## src/rtl/fetch_pkg.sv

```systemverilog
// fetch_pkg: shared types and constants for the instruction fetch stage.
package fetch_pkg;

    typedef enum logic [1:0] {IDLE, REQ, HOLD, DRAIN} fetch_state_t;

    localparam logic [31:0] RESET_PC_DEFAULT = 32'h0000_0000;
    localparam logic [31:0] INSN_NOP         = 32'h0000_0013;

    typedef struct packed {
        logic [31:0] pc;
        logic [31:0] insn;
        logic        valid;
    } skid_t;

    function automatic logic [31:0] word_align(input logic [31:0] a);
        return {a[31:2], 2'b00};
    endfunction

endpackage

```

## src/rtl/fetch_skid_buf.sv

```systemverilog
// fetch_skid_buf: one-entry {pc, insn, valid} buffer used by instruction_fetch when IF_SKID_EN is defined.
module fetch_skid_buf
    import fetch_pkg::*;
(
    input  logic        clk,
    input  logic        reset,
    input  logic        fill,
    input  logic        take,
    input  logic        flush,
    input  logic [31:0] pc,
    input  logic [31:0] insn,
    output skid_t       q
);

    // fill wins over take so a consume and a new response can share one edge
    always_ff @(posedge clk or negedge reset) begin
        if (!reset)
            q <= '0;
        else if (flush)
            q.valid <= 1'b0;
        else if (fill)
            q <= '{pc: pc, insn: insn, valid: 1'b1};
        else if (take)
            q.valid <= 1'b0;
    end

endmodule

```

## src/rtl/instruction_fetch.sv

```systemverilog
// instruction_fetch: IDLE/REQ/HOLD/DRAIN fetch FSM with redirect and variable-latency memory.
// Define IF_SKID_EN to add a one-entry skid buffer for one instruction per cycle.
module instruction_fetch
    import fetch_pkg::*;
#(
    parameter logic [31:0] RESET_PC = RESET_PC_DEFAULT
) (
    input  logic        clk,
    input  logic        reset,
    input  logic        write,
    input  logic        PC_SRC,
    input  logic [31:0] PC_BRANCH,
    output logic        IMEM_REQ,
    output logic [31:0] IMEM_ADDR,
    input  logic        IMEM_ACK,
    input  logic [31:0] IMEM_RDATA,
    output logic [31:0] PC_OUT,
    output logic [31:0] IM_OUT,
    output logic        FETCH_VALID
);

    fetch_state_t state;
    logic [31:0]  pc;
    logic [31:0]  target;
    logic [31:0]  pc_inc;
    logic [31:0]  branch;
    logic         ack;
    logic         consume;

    assign ack       = IMEM_REQ & IMEM_ACK;
    assign consume   = FETCH_VALID & write;
    assign pc_inc    = pc + 32'd4;
    assign branch    = word_align(PC_BRANCH);
    assign IMEM_ADDR = pc;

`ifdef IF_SKID_EN
    skid_t skid;
    logic  fill;
    logic  take;
    logic  skid_next_valid;

    // a response in HOLD bypasses the buffer when the current instruction is consumed
    assign fill            = (state == HOLD) & ack & ~consume;
    assign take            = (state == HOLD) & consume & skid.valid;
    assign skid_next_valid = fill | (skid.valid & ~take);

    fetch_skid_buf u_skid (
        .clk   (clk),
        .reset (reset),
        .fill  (fill),
        .take  (take),
        .flush (PC_SRC),
        .pc    (pc),
        .insn  (IMEM_RDATA),
        .q     (skid)
    );
`endif

    always_ff @(posedge clk or negedge reset) begin
        if (!reset) begin
            state       <= IDLE;
            pc          <= RESET_PC;
            target      <= RESET_PC;
            PC_OUT      <= '0;
            IM_OUT      <= '0;
            FETCH_VALID <= 1'b0;
            IMEM_REQ    <= 1'b0;
        end else if (PC_SRC) begin
            FETCH_VALID <= 1'b0;
            IMEM_REQ    <= 1'b1;
            // an unanswered request must finish at its old address before the redirect
            if (IMEM_REQ && !IMEM_ACK) begin
                target <= branch;
                state  <= DRAIN;
            end else begin
                pc    <= branch;
                state <= REQ;
            end
        end else begin
            case (state)
                IDLE: begin
                    state    <= REQ;
                    IMEM_REQ <= 1'b1;
                end
                REQ: if (ack) begin
                    PC_OUT      <= pc;
                    IM_OUT      <= IMEM_RDATA;
                    FETCH_VALID <= 1'b1;
                    pc          <= pc_inc;
                    state       <= HOLD;
`ifndef IF_SKID_EN
                    IMEM_REQ    <= 1'b0;
`endif
                end
                DRAIN: if (ack) begin
                    pc    <= target;
                    state <= REQ;
                end
`ifdef IF_SKID_EN
                HOLD: begin
                    if (ack)
                        pc <= pc_inc;
                    if (consume && skid.valid) begin
                        PC_OUT <= skid.pc;
                        IM_OUT <= skid.insn;
                    end else if (consume && ack) begin
                        PC_OUT <= pc;
                        IM_OUT <= IMEM_RDATA;
                    end else if (consume) begin
                        FETCH_VALID <= 1'b0;
                        state       <= REQ;
                    end
                    IMEM_REQ <= ~skid_next_valid;
                end
`else
                HOLD: if (consume) begin
                    FETCH_VALID <= 1'b0;
                    IMEM_REQ    <= 1'b1;
                    state       <= REQ;
                end
`endif
                default: state <= IDLE;
            endcase
        end
    end

endmodule

```

## config.mk

```make
export PLATFORM = ihp-sg13g2
export DESIGN_NAME = instruction_fetch
export DESIGN_NICKNAME = d
export VERILOG_FILES = /design/src/rtl/fetch_pkg.sv /design/src/rtl/fetch_skid_buf.sv /design/src/rtl/instruction_fetch.sv
export SDC_FILE = /design/constraint.sdc
export NUM_CORES = 1
export LEC_CHECK = 0
export CAP_MARGIN = 20
export CORE_UTILIZATION = 59
export DETAILED_ROUTE_END_ITERATION = 16
export DONT_BUFFER_PORTS = 1
export GPL_TIMING_DRIVEN = 0
export PLACE_DENSITY = 0.76
export SYNTH_ARGS = -nofsm -noshare
export SYNTH_HDL_FRONTEND = slang
export SYNTH_SLANG_ARGS = --single-unit
export TNS_END_PERCENT = 5
```

## constraint.sdc

```tcl
create_clock -name clk -period 2.7 [get_ports clk]
set_input_delay 0.27 -clock clk [delete_from_list [all_inputs] [get_ports clk]]
set_output_delay 0.27 -clock clk [all_outputs]
set_load 0.02 [all_outputs]
```

* After elaboration in Yosys (flattened, before gate mapping)
Cells that the tools add are included.
** Cells by class
- Add/subtract/negate cells :: 1
- Equality and inequality tests :: 7
- Muxes and demuxes :: 19
- Bitwise gates (word level) :: 3
- Reduce and logical (&&, ||, !) cells :: 12
** Operators by type and width (count)
- $mux W32 :: 4
- $pmux W32 S2 :: 1
- $add A32 B3 Y32 const B :: 1
- $reduce_and A3 Y1 :: 4
- $mux W2 :: 5
- $ne A3 B3 Y1 const B :: 3
- $pmux W2 S4 :: 1
- $mux W1 :: 6
- $reduce_bool A3 Y1 :: 2
- $eq A2 B2 Y1 const B :: 2
- $reduce_and A4 Y1 :: 1
- $reduce_bool A4 Y1 :: 1
- $pmux W1 S3 :: 1
- $and A1 B1 Y1 :: 2
- $eq A2 B1 Y1 const B :: 1
- $logic_not A2 Y1 :: 1
- $ne A2 B2 Y1 const B :: 1
- $pmux W1 S2 :: 1
- $reduce_and A2 Y1 :: 1
- $logic_and A1 B1 Y1 :: 1
- $logic_not A1 Y1 :: 1
- $not A1 Y1 :: 1
** Word-level totals
- Bits in registers :: 130
- Input port bits :: 69
- Output and inout port bits :: 98
- Logic and storage cells :: 49

* Logic depth before layout (Yosys ltp)
Gate-level depths: netlist (run 1).
- Depth after elaboration :: 4
- Gate-level depth with buffers :: 8
- Depth with buffers taken out :: 5

* Worst setup path after synthesis (run 1)
No wires, ideal clock.
- Path kind :: flip-flop to flip-flop
- Start :: reg pc[2], in the netlist IMEM_ADDR[2]
- End :: reg pc[25], in the netlist IMEM_ADDR[25]
- Setup time :: 0.119 ns
- Arrival :: 1.202 ns
- Data required time :: 2.581 ns
- Path slack :: 1.379 ns
- Stages on the path, launching flop included :: 9
- Buffers on the path :: 3
- Clock period less this slack :: 1.321 ns
- Cells stage by stage :: dfrbpq_1 -> buf_8 -> nand3_1 -> buf_4 -> or4_1 -> buf_1 -> nor4_1 -> o21ai_1 -> a21o_1
** Between the ends
- Cells in the longest elaborated chain, start to end :: 4
** RTL lines
- start: declaration :: RTL line instruction_fetch.sv:23 : logic [31:0] pc;
- start signal: assignment :: RTL line instruction_fetch.sv:76 : pc <= branch;
- start signal: assignment :: RTL line instruction_fetch.sv:89 : pc <= pc_inc;
- start signal: assignment :: RTL line instruction_fetch.sv:96 : pc <= target;
- $add A32 B3 Y32 :: RTL line instruction_fetch.sv:32 : assign pc_inc = pc + 32'd4;
- $mux W32 :: RTL line instruction_fetch.sv:85 : REQ: if (ack) begin
- $pmux W32 S2 :: RTL line instruction_fetch.sv:80 : case (state)
- $mux W32 :: RTL line instruction_fetch.sv:68 : end else if (PC_SRC) begin
Every way passes these cells. The select of a mux whose other input is x is not followed.
A chain may end at the register's enable or synchronous reset.

* Worst setup path in the final report (run 1)
- Start :: reg pc[2], in the netlist IMEM_ADDR[2]
- End :: reg pc[28], in the netlist IMEM_ADDR[28]
Same word-level chain as after synthesis.

==> results of run 1 <==
==> what timing repair did <==
item                                    4_1_cts  5_1_grt
hold buffers                                 63        4
endpoints found under the setup margin        0        0
hold endpoints to repair                     65        7
==> state kept, by name, summed over array words and instances (netlist names) <==
name / count
IMEM_ADDR: 30
target: 30
PC_OUT: 30
FETCH_VALID: 1
state: 2
IMEM_REQ: 1
IM_OUT: 32
==> cells in the mapped netlist (all sizes together) <==
master	n	area share (%)
nor3	10	0.83
a22oi	15	1.5
mux2	93	15
nor2	27	1.8
nand3b	1	0.12
nor4	10	1.2
inv	14	0.69
or2	2	0.17
tielo	1	0.066
a21o	12	1.4
or3	1	0.12
and3	12	1.4
and4	3	0.40
and2	9	0.74
nand2	19	1.3
o21ai	51	4.2
nor2b	22	1.8
buf	51	4.3
nand3	7	0.58
a221oi	16	2.1
or4	2	0.26
nand4	13	1.3
a21oi	26	2.2
dfrbpq	126	56
==> per-stage QoR <==
| stage | cell area, sq um | std cells | hold slack [ns] |
|---|---|---|---|
| after detailed placement | 11300 | 584 | 0.307 |
| after global placement | 11000 | 546 | 0.307 |
| final | 13200 | 702 | -0.0308 |
| after CTS | 13200 | 698 | 0.00409 |
| after global routing | 13200 | 702 | 0.00791 |
| after floorplan | 11000 | 546 | 0.297 |
==> power groups by stage <==
stage,clock (mW),sequential (mW),combinational [mW]
floorplan,0,4.22,0.880
global placement,0,4.42,1.03
detailed placement,0,4.44,1.13
CTS,1.43,4.42,1.20
global route,1.54,4.49,1.33
finish,1.44,4.41,1.24
==> final timing paths <==
check | start | to | slack, ns | depth (start not counted)
max in group asynchronous | reset | target[28] | 2.26 | 1
min in group clk | write | state[0] | 0.03 | 2
worst min-delay path | reset | target[31] | -0.03 | 0
worst min register to register | target[27] | target[27] | 0.32 | 1
worst max-delay path | IMEM_ADDR[2] | IMEM_ADDR[28] | 0.77 | 10
worst max register to register | IMEM_ADDR[2] | IMEM_ADDR[28] | 0.77 | 10
==> cell type report <==
cell class / count / area [sq um] / area share (%)
tie cells: 4 / 29.0 / 0.219
inverters: 14 / 76.2 / 0.576
clock inverters: 2 / 10.9 / 0.0823
flip-flops and latches: 126 / 6170 / 46.7
multi-input cells: 351 / 4240 / 32.1
repair buffers: 105 / 1370 / 10.4
plain buffers: 51 / 468 / 3.54
clock buffers: 49 / 856 / 6.47
==> cells in the final DEF, fill, tap and decap left out <==
master	netlist	layout
tielo	1	4
nand2_1	19	19
buf_4	1	34
nand3_1	7	7
and2_1	9	9
and3_1	12	12
buf_1	32	70
nor4_2	2	2
a21o_1	12	12
dfrbpq_1	126	126
o21ai_1	51	51
nand4_1	13	13
nor3_1	10	10
or4_1	2	2
nand3b_1	1	1
nor2_1	27	27
or3_1	1	1
inv_1	14	16
and4_1	3	3
dlygate4sd3_1	0	67
nor4_1	8	8
buf_8	4	20
buf_2	14	14
a221oi_1	16	16
mux2_1	93	93
nor2b_1	22	22
a21oi_1	26	26
or2_1	2	2
a22oi_1	15	15
==> routing by layer <==
layer	up-vias	share of wire, %	global-route usage (%)
Metal3	277	46	19.2
Metal1	2384	-	-
Metal4	10	6.1	0.807
Metal2	2494	48	30.2
Metal5	-	0.093	0
==> cells by family (layout without fill, tap and decap cells) <==
family / Yosys count / count (layout) / share of synthesized area (%)
multiplexers: 93 / 93 / 15.4
other: 1 / 4 / 0.0662
flip-flops: 126 / 126 / 56.3
AND/OR/NAND/NOR: 138 / 138 / 11.9
buffers and inverters: 65 / 221 / 4.96
AO/OA/AOI/OAI: 120 / 120 / 11.4
==> worst register-to-register path: stages (launching register included) <==
cell      delay [ns]
dfrbpq_1        0.26
buf_8           0.12
nand3_1         0.10
buf_4           0.11
buf_1           0.15
nor4_2          0.33
buf_2           0.18
buf_1           0.19
and3_1          0.17
o21ai_1         0.07
a21o_1          0.14
==> impl_metrics.ini, run 1 <==
[routing]
wl_per_cell_um = 38.4
routed-wl-metal3_um = 12300
routed_wl_um = 26900
vias = 5165
metal4_length_um = 1650
drc = 0
first_iter_violations = 537
drt-pass1-iter-count = 4
wl_metal2_um = 13000
ant_nets = 0
via_per_inst = 7.36

[floorplanning]
dieHeight_um = 171
dieArea_sq_um = 29400
taps = 0
io_pins = 167
core_sq_um = 18000
chipWidth_um = 171
floorplan.initialDensity_pct = 61.0
rows = 35

[timing]
maxSlewViolCount = 0
layout_setup_ws_ns = 0.766
hold_slack_ns = -0.0308
hold_violations = 54
setup_viol = 0
fmax_mhz = 517
post-route-period-util_pct = 71.6
fin_crit_ns = 1.93
slew_headroom_pct = 86.9
worst_pin_slew_ns = 0.329
skew_ns = 0.00908
drv_fanout = 1
setup_tns_ns = 0
rsz0062_at_grt = no

[clocking]
clk_path_buf_depth = 3
cts_buffers = 49
clkTransAtPathRegs_ns = 0.04
clock-root-buffer = buf_4
postCtsSetupBuffers = 0
cts_max_level = 5
clk_latency_ns = 0.43
cts_tree = done
post_cts_resized = 0
cts_sinks = 126

[critical_path]
crit_buf_inv = 5
cpMaxStageDelayCell = nor4_2
critPathTopFamily = buffers and inverters
critPathMostFrequentCell = buf_1
cpPeakStageDelay_ns = 0.33
worst-setup-path-type = reg2reg
critPathArrivalTime_ns = 2.24
end_kind = flop
startpoint_type = flop
cp.required_ns = 3.01
cp_max_fo = 8
cp_cell_sequence = buf_8 -> nand3_1 -> buf_4 -> buf_1 -> nor4_2 -> buf_2 -> buf_1 -> and3_1 -> o21ai_1 -> a21o_1

[min_path]
hold_class = in2async

[placement]
dp_hpwl_um = 18400
gp_congestion = 0.522
port_buffers = 0
dp_slack_ns = 0.725

[finish]
insertedDiodeCount = 0
fillers = 711
layout-drive-gt1-share_pct = 9.97
areaGrowthSynthToFinish_pct = 20.6
final_util_pct = 73.6
final_nets = 771

[synth]
yosysUniqueCellTypes = 28
yosysSeqAreaShare_pct = 56.3
synthesis.area_sq_um = 11000
avgSynthCellArea_sq_um = 20.2
netlist_instances = 543
synth.yosys.warnings = 1
ys_seq_elements = 126

[grt]
antenna_found_initial = 0
grt_remaining_overflow = 0
grt_start_max_net_pins = 127
grt_pass1_vias = 5210
grt_pass1_wl_um = 40000
track_usage_pct = 12.3

[power]
p_sw_share_pct = 27.9
p_leak_nw = 408
power.total_mw = 7.09
intPower_mw = 5.11
power.clock.fraction_pct = 20.3
pwr_density_cell_nw_per_um2 = 536
switching_power_mw = 1.98
pwr-share-seq_pct = 62.2
vdd_drop_max_mv = 6.12
power_frac_comb_pct = 17.5

[job]
maxCapViolCount = 0

[status]
violations = hold timing, fanout limit
status = finished, violations left
(Power assumes the default switching activity.)
==> inputs of run 2 (changes only) <==
--- a/config.mk
+++ b/config.mk
@@ -5,12 +5,13 @@
 export SDC_FILE = /design/constraint.sdc
 export NUM_CORES = 1
 export LEC_CHECK = 0
+export ABC_AREA = 1
 export CAP_MARGIN = 20
 export CORE_UTILIZATION = 59
 export DETAILED_ROUTE_END_ITERATION = 16
 export DONT_BUFFER_PORTS = 1
 export GPL_TIMING_DRIVEN = 0
-export PLACE_DENSITY = 0.76
+export PLACE_DENSITY = 0.77
 export SYNTH_ARGS = -nofsm -noshare
 export SYNTH_HDL_FRONTEND = slang
 export SYNTH_SLANG_ARGS = --single-unit
==> constraint.sdc (replaced) <==
create_clock -name clk -period 1.8 [get_ports clk]
set_input_delay 0.18 -clock clk [delete_from_list [all_inputs] [get_ports clk]]
set_output_delay 0.18 -clock clk [all_outputs]
set_load 0.02 [all_outputs]
==> run 2 against run 1 <==
The run ends with fanout limit, setup timing unresolved. Die area is 6.3% lower. Worst hold slack improved by 0.079 ns. Non-clock buffer count shrank 4. Worst setup slack got worse by 1.3 ns. Count of clock-buffer cells in the layout unchanged. Final area down 4.9%. Clock skew is essentially flat.
==> impl_metrics.ini, run 2 <==
[status]
status = finished, violations left
violations = fanout limit, setup timing

[grt]
grt_pass1_wl_um = 38100
grt_pass1_vias = 4926
antenna_found_initial = 0
grt_remaining_overflow = 0
grt_start_max_net_pins = 127
track_usage_pct = 12.2

[critical_path]
cp.required_ns = 2.10
end_kind = flop
cpPeakStageDelay_ns = 0.24
critPathMostFrequentCell = nor3_2
rr_startpoint = IMEM_ADDR[2]
r2r_cells = 18
cp_cell_sequence = nand3_1 -> buf_2 -> nor3_2 -> nand4_1 -> buf_2 -> nor3_2 -> nand4_1 -> buf_2 -> nor3_2 -> nand4_1 -> nor3_2 -> nand4_1 -> nor3_2 -> buf_8 -> nand3_1 -> nand2_1 -> nand3_1 -> a21oi_2
cp_max_fo = 6
critPathTopFamily = simple AND/OR/NAND/NOR gates
cpMaxStageDelayCell = dfrbpq_2
worst-setup-path-type = reg2reg
r2r-end = IMEM_ADDR[29]
reg2reg_slack_ns = -0.58
crit_buf_inv = 4
critPathArrivalTime_ns = 2.68
startpoint_type = flop

[finish]
stdcell_count = 684
largest_reg_flops = 32
final_cell_mix = 121 x dfrbpq_1, 73 x buf_1, 71 x nand2_1, 63 x dlygate4sd3_1, 60 x mux2_1
final_nets = 753
design_area_sq_um = 12600
areaGrowthSynthToFinish_pct = 24.6
multiInputGateArea_sq_um = 3410
regMostFlops = IM_OUT
mostFrequentLayoutCell = dfrbpq_1
insertedDiodeCount = 0
layout-drive-gt1-share_pct = 12.3
seq_area_sq_um = 6180
fillers = 660

[job]
maxCapViolCount = 0

[timing]
maxSlewViolCount = 0
fmax_mhz = 420
hold_slack_ns = 0.0480
fin_crit_ns = 2.38
rsz0062_at_grt = yes
skew_ns = 0.00933
hold_violations = 0
layout_setup_ws_ns = -0.582
setup_viol = 14
drv_fanout = 3
worst_pin_slew_ns = 0.262
post-route-period-util_pct = 132
slew_headroom_pct = 89.5

[placement]
gp_congestion = 0.567
dp_hpwl_um = 16300
numPlacedInstances = 544
port_buffers = 0
dp_slack_ns = -1.36
dpl-instance-area_sq_um = 10300

[clocking]
cts_sinks = 126
cts_buffers = 49
clk_path_buf_depth = 3
cts_tree = done
clkTransAtPathRegs_ns = 0.04
clk_latency_ns = 0.42
cts_max_level = 5
clock-root-buffer = buf_4

[synth]
avgSynthCellArea_sq_um = 19.7
synth_comb_area_leader = compound AO/OA/AOI/OAI gates
yosysMostFrequentCell = dfrbpq_1
synth_area_leaders = dfrbpq_1 61%, mux2_1 11%, nand2_1 5.2%
yosysUniqueCellTypes = 20
yosys-top-cells-count = 126 x dfrbpq_1, 73 x nand2_1, 60 x mux2_1, 49 x inv_1, 38 x o21ai_1
ys_seq_elements = 126
synth_mux_area_share_pct = 10.8
synthesis.area_sq_um = 10100
yosysSeqAreaShare_pct = 61.1
synth_xor_area_share_pct = 0
yosys.area.top_type = dfrbpq_1
yosysTopAreaCellShare_pct = 61.1
synth.yosys.warnings = 1
netlist_instances = 512
synth_compound_area_share_pct = 11.8
synth_ff_type = dfrbpq_1
yosys.area_share.simple_pct = 11.1

[routing]
ant_nets = 0
vias = 4731
wl_per_cell_um = 35.7
drc = 0
first_iter_violations = 286
via_per_inst = 6.92
routed_wl_um = 24400
drt-pass1-iter-count = 4

[floorplanning]
chipWidth_um = 166
io_pins = 167
rows = 34
floorplan.initialDensity_pct = 60.2
dieHeight_um = 166
core_sq_um = 16800
dieArea_sq_um = 27500
taps = 0

[power]
pwr-share-seq_pct = 60.8
p_sw_share_pct = 29.8
power.clock.fraction_pct = 19.0
switching_power_mw = 3.40
p_leak_nw = 369
power.total_mw = 11.4
pwr_density_cell_nw_per_um2 = 907
intPower_mw = 8.01
power_frac_comb_pct = 20.2
vdd_drop_max_mv = 9.32

[min_path]
hold_class = in2async
## run 2: cell type report
cell class	instances	area share [%]
Buffer	34	2.03
Clock buffer	49	6.81
Clock inverter	2	0.0865
Inverter	49	2.18
Multi-Input combinational cell	302	27.1
Sequential cell	126	49.1
Tie cell	4	0.231
Timing Repair Buffer	118	12.4
## run 2: kinds of logic after synthesis
family                 after synthesis
AND/OR/NAND/NOR                    135
flip-flops                         126
other                                1
AO/OA/AOI/OAI                      107
multiplexers                        60
buffers and inverters               83
## run 2: timing repair
item / CTS / global route
endpoints found under the setup margin: 50 / 52
resized for setup: 15 / 11
hold endpoints to repair: 203 / 33
setup buffers: 42 / 1
pin swaps: 11 / 8
hold buffers: 63 / 2
## run 2: stage by stage
| step | utilization, % | setup TNS [ns] |
|---|---|---|
| 3_3_place_gp | 60.3 | -11.33 |
| 2_1_floorplan | - | -3.97 |
| 5_1_grt | 75.0 | -7.91 |
| 4_1_cts | 74.9 | -6.72 |
| 6_report | 75.0 | -4.86 |
| 3_5_place_dp | 61.6 | -20.02 |
## run 2: worst max-delay path by stage
stage	startpoint	end	slack [ns]	cells past startpoint
CTS	IMEM_ADDR[3]	IMEM_ADDR[29]	-0.64	17
floorplan	IMEM_ADDR[3]	IMEM_ADDR[29]	-0.57	14
global route	IMEM_ADDR[2]	IMEM_ADDR[29]	-0.87	18
finish	IMEM_ADDR[2]	IMEM_ADDR[29]	-0.58	18
global placement	IMEM_ADDR[2]	IMEM_ADDR[29]	-1.21	14
detailed placement	IMEM_ADDR[2]	IMEM_ADDR[29]	-1.36	14
## run 2: layer usage
layer	routed length (um)	global-route usage, %	part of all wire, %	up-vias
Metal5	0	0	0	-
Metal1	-	-	-	2252
Metal4	719	0.329	2.9	0
Metal3	10600	17.9	43	143
Metal2	13100	32.3	54	2336
## run 2: power groups by stage
stage,combinational (mW),clock [mW],sequential (mW)
after floorplan,1.51,0,6.65
after global placement,1.83,0,6.91
after detailed placement,2.01,0,6.96
after CTS,2.23,2.14,6.94
after global routing,2.58,2.31,7.06
final,2.31,2.17,6.94
==> inputs of run 3 (changes only) <==
--- a/config.mk
+++ b/config.mk
@@ -11,6 +11,7 @@
 export DETAILED_ROUTE_END_ITERATION = 16
 export DONT_BUFFER_PORTS = 1
 export GPL_TIMING_DRIVEN = 0
+export HOLD_SLACK_MARGIN = 0.15
 export PLACE_DENSITY = 0.77
 export SYNTH_ARGS = -nofsm -noshare
 export SYNTH_HDL_FRONTEND = slang
==> constraint.sdc (replaced) <==
create_clock -name clk -period 1.8 [get_ports clk]
set_input_delay 0.18 -clock clk [delete_from_list [all_inputs] [get_ports clk]]
set_output_delay 0.18 -clock clk [all_outputs]
set_load 0.005 [all_outputs]
==> run 3 against run 2 <==
The flow finishes with violations (hold timing, fanout limit, setup timing). Clock power is essentially flat. Non-clock buffer count rose by 13. Flip-flop and latch count is the same. Sequential power shrank 8.4%. Combinational power fell by 2%. Critical path depth unchanged. Largest cell class unchanged. Sequential share of layout area is 0.11 points lower. Critical endpoint is now IMEM_ADDR[31]. Final area is 0.17% higher. Via count rose by 0.40%.
==> impl_metrics.ini, run 3 (synthesis results as in run 2) <==
[status]
status = finished, violations left
violations = hold timing, fanout limit, setup timing

[routing]
vias = 4750
routed-wl-metal3_um = 10600
drt-pass1-iter-count = 4
first_iter_violations = 276
wl_per_cell_um = 35.4
metal4_length_um = 1080
via_per_inst = 6.81
routed_wl_um = 24600
drc = 0
routed.top_layer = Metal4
ant_nets = 0
wl_metal2_um = 13000

[placement]
gp_congestion = 0.574
port_buffers = 0
numPlacedInstances = 544
dp_slack_ns = -1.25
dp_hpwl_um = 16400

[floorplanning]
dieArea_sq_um = 27500
floorplan.initialDensity_pct = 60.2
io_pins = 167
chipWidth_um = 166
dieHeight_um = 166
rows = 34
taps = 0
core_sq_um = 16800

[grt]
grt_pass1_wl_um = 37700
track_usage_pct = 12.1
grt_pass1_vias = 4891
antenna_found_initial = 0
grt_remaining_overflow = 0
grt_start_max_net_pins = 127

[finish]
mostFrequentLayoutCell = dfrbpq_1
final_cell_mix = 123 x dfrbpq_1, 86 x buf_1, 70 x nand2_1, 65 x dlygate4sd3_1, 60 x mux2_1
regMostFlops = IM_OUT
stdcell_count = 697
fillers = 662
areaGrowthSynthToFinish_pct = 24.8
insertedDiodeCount = 0
layout-drive-gt1-share_pct = 11.5
largest_reg_flops = 32
final_nets = 766

[critical_path]
startpoint_type = flop
cp.required_ns = 2.10
critPathTopFamily = simple AND/OR/NAND/NOR gates
worst-setup-path-type = reg2reg
cpPeakStageDelay_ns = 0.21
cpMaxStageDelayCell = dfrbpq_2
crit_buf_inv = 4
critPathMostFrequentCell = nor3_2
cp_cell_sequence = nand3_1 -> nor3_2 -> nand4_1 -> buf_2 -> buf_2 -> nor3_2 -> nand4_1 -> buf_2 -> nor3_2 -> nand4_1 -> nor3_2 -> nand4_1 -> nor3_2 -> buf_8 -> nand3_1 -> nand2_1 -> nand3_1 -> a21oi_2
critPathArrivalTime_ns = 2.69
cp_max_fo = 6
end_kind = flop

[clocking]
cts_tree = done
clock-root-buffer = buf_4
cts_max_level = 5
cts_buffers = 49
cts_sinks = 126
clk_latency_ns = 0.43
clkTransAtPathRegs_ns = 0.04
cts_hold_buffers = 65
clk_path_buf_depth = 3

[timing]
hold_violations = 126
slew_headroom_pct = 89.5
worst_pin_slew_ns = 0.264
hold_slack_ns = -0.136
maxSlewViolCount = 0
post-route-period-util_pct = 133
fin_crit_ns = 2.39
layout_setup_ws_ns = -0.594
fmax_mhz = 418
setup_viol = 18
rsz0062_at_grt = yes
drv_fanout = 1
skew_ns = 0.0136

[power]
power.total_mw = 10.8
p_leak_nw = 364
vdd_drop_max_mv = 8.88
pwr_density_cell_nw_per_um2 = 858

[job]
maxCapViolCount = 0

[min_path]
hold_class = in2async
run 3: cell types whose count changed in the layout (fill, tap and decap cells not counted), sizes merged:
cell | before | now
dlygate4sd3 | 63 | 65
buf | 138 | 149
run 3: worst paths after layout:
path,startpoint,endpoint,slack [ns],cells past startpoint
min,reset,target[5],-0.14,0
min in group clk,PC_SRC,IMEM_ADDR[29],0.18,5
max,IMEM_ADDR[2],IMEM_ADDR[31],-0.59,18
max in group asynchronous,reset,target[23],1.85,0
max reg2reg,IMEM_ADDR[2],IMEM_ADDR[31],-0.59,18
min reg2reg,PC_OUT[29],PC_OUT[29],0.31,2
run 3: area by class of cell:
class | instances | area (sq um) | share of cell area, %
clock buffers | 49 | 856 | 6.79
flip-flops and latches | 126 | 6180 | 49.0
inverters | 49 | 270 | 2.14
multi-input cells | 302 | 3420 | 27.1
tie cells | 4 | 29.0 | 0.230
clock inverters | 2 | 10.9 | 0.0864
plain buffers | 34 | 256 | 2.03
repair buffers | 131 | 1590 | 12.6
run 3: report_power, final:
group          internal [mW]  total (mW)  switching (mW)
clock network           1.32        2.19           0.868
registers               5.64        6.36           0.720
logic                   1.03        2.26            1.23
total                   7.99        10.8            2.82
run 3: repair_timing:
item | 4_1_cts | 5_1_grt
setup endpoints to repair | 41 | 47
pin swaps | 13 | 11
resized for setup | 9 | 14
gates cloned | 0 | 0
setup buffers | 34 | 18
hold endpoints to repair | 222 | 126
run 3: through the flow:
stage	setup TNS, ns	utilization, %	instance area [sq um]
2_1_floorplan	-3.28	-	10100
3_3_place_gp	-10.28	60.3	10100
3_5_place_dp	-19.50	61.6	10300
4_1_cts	-7.00	74.8	12500
5_1_grt	-9.66	75.1	12600
6_report	-6.42	75.1	12600
run 3: per-layer routing:
| metal | vias up | track usage (%) |
|---|---|---|
| Metal1 | 2280 | - |
| Metal2 | 2295 | 31.7 |
| Metal3 | 175 | 18.1 |
| Metal4 | 0 | 0.115 |
| Metal5 | - | 0 |
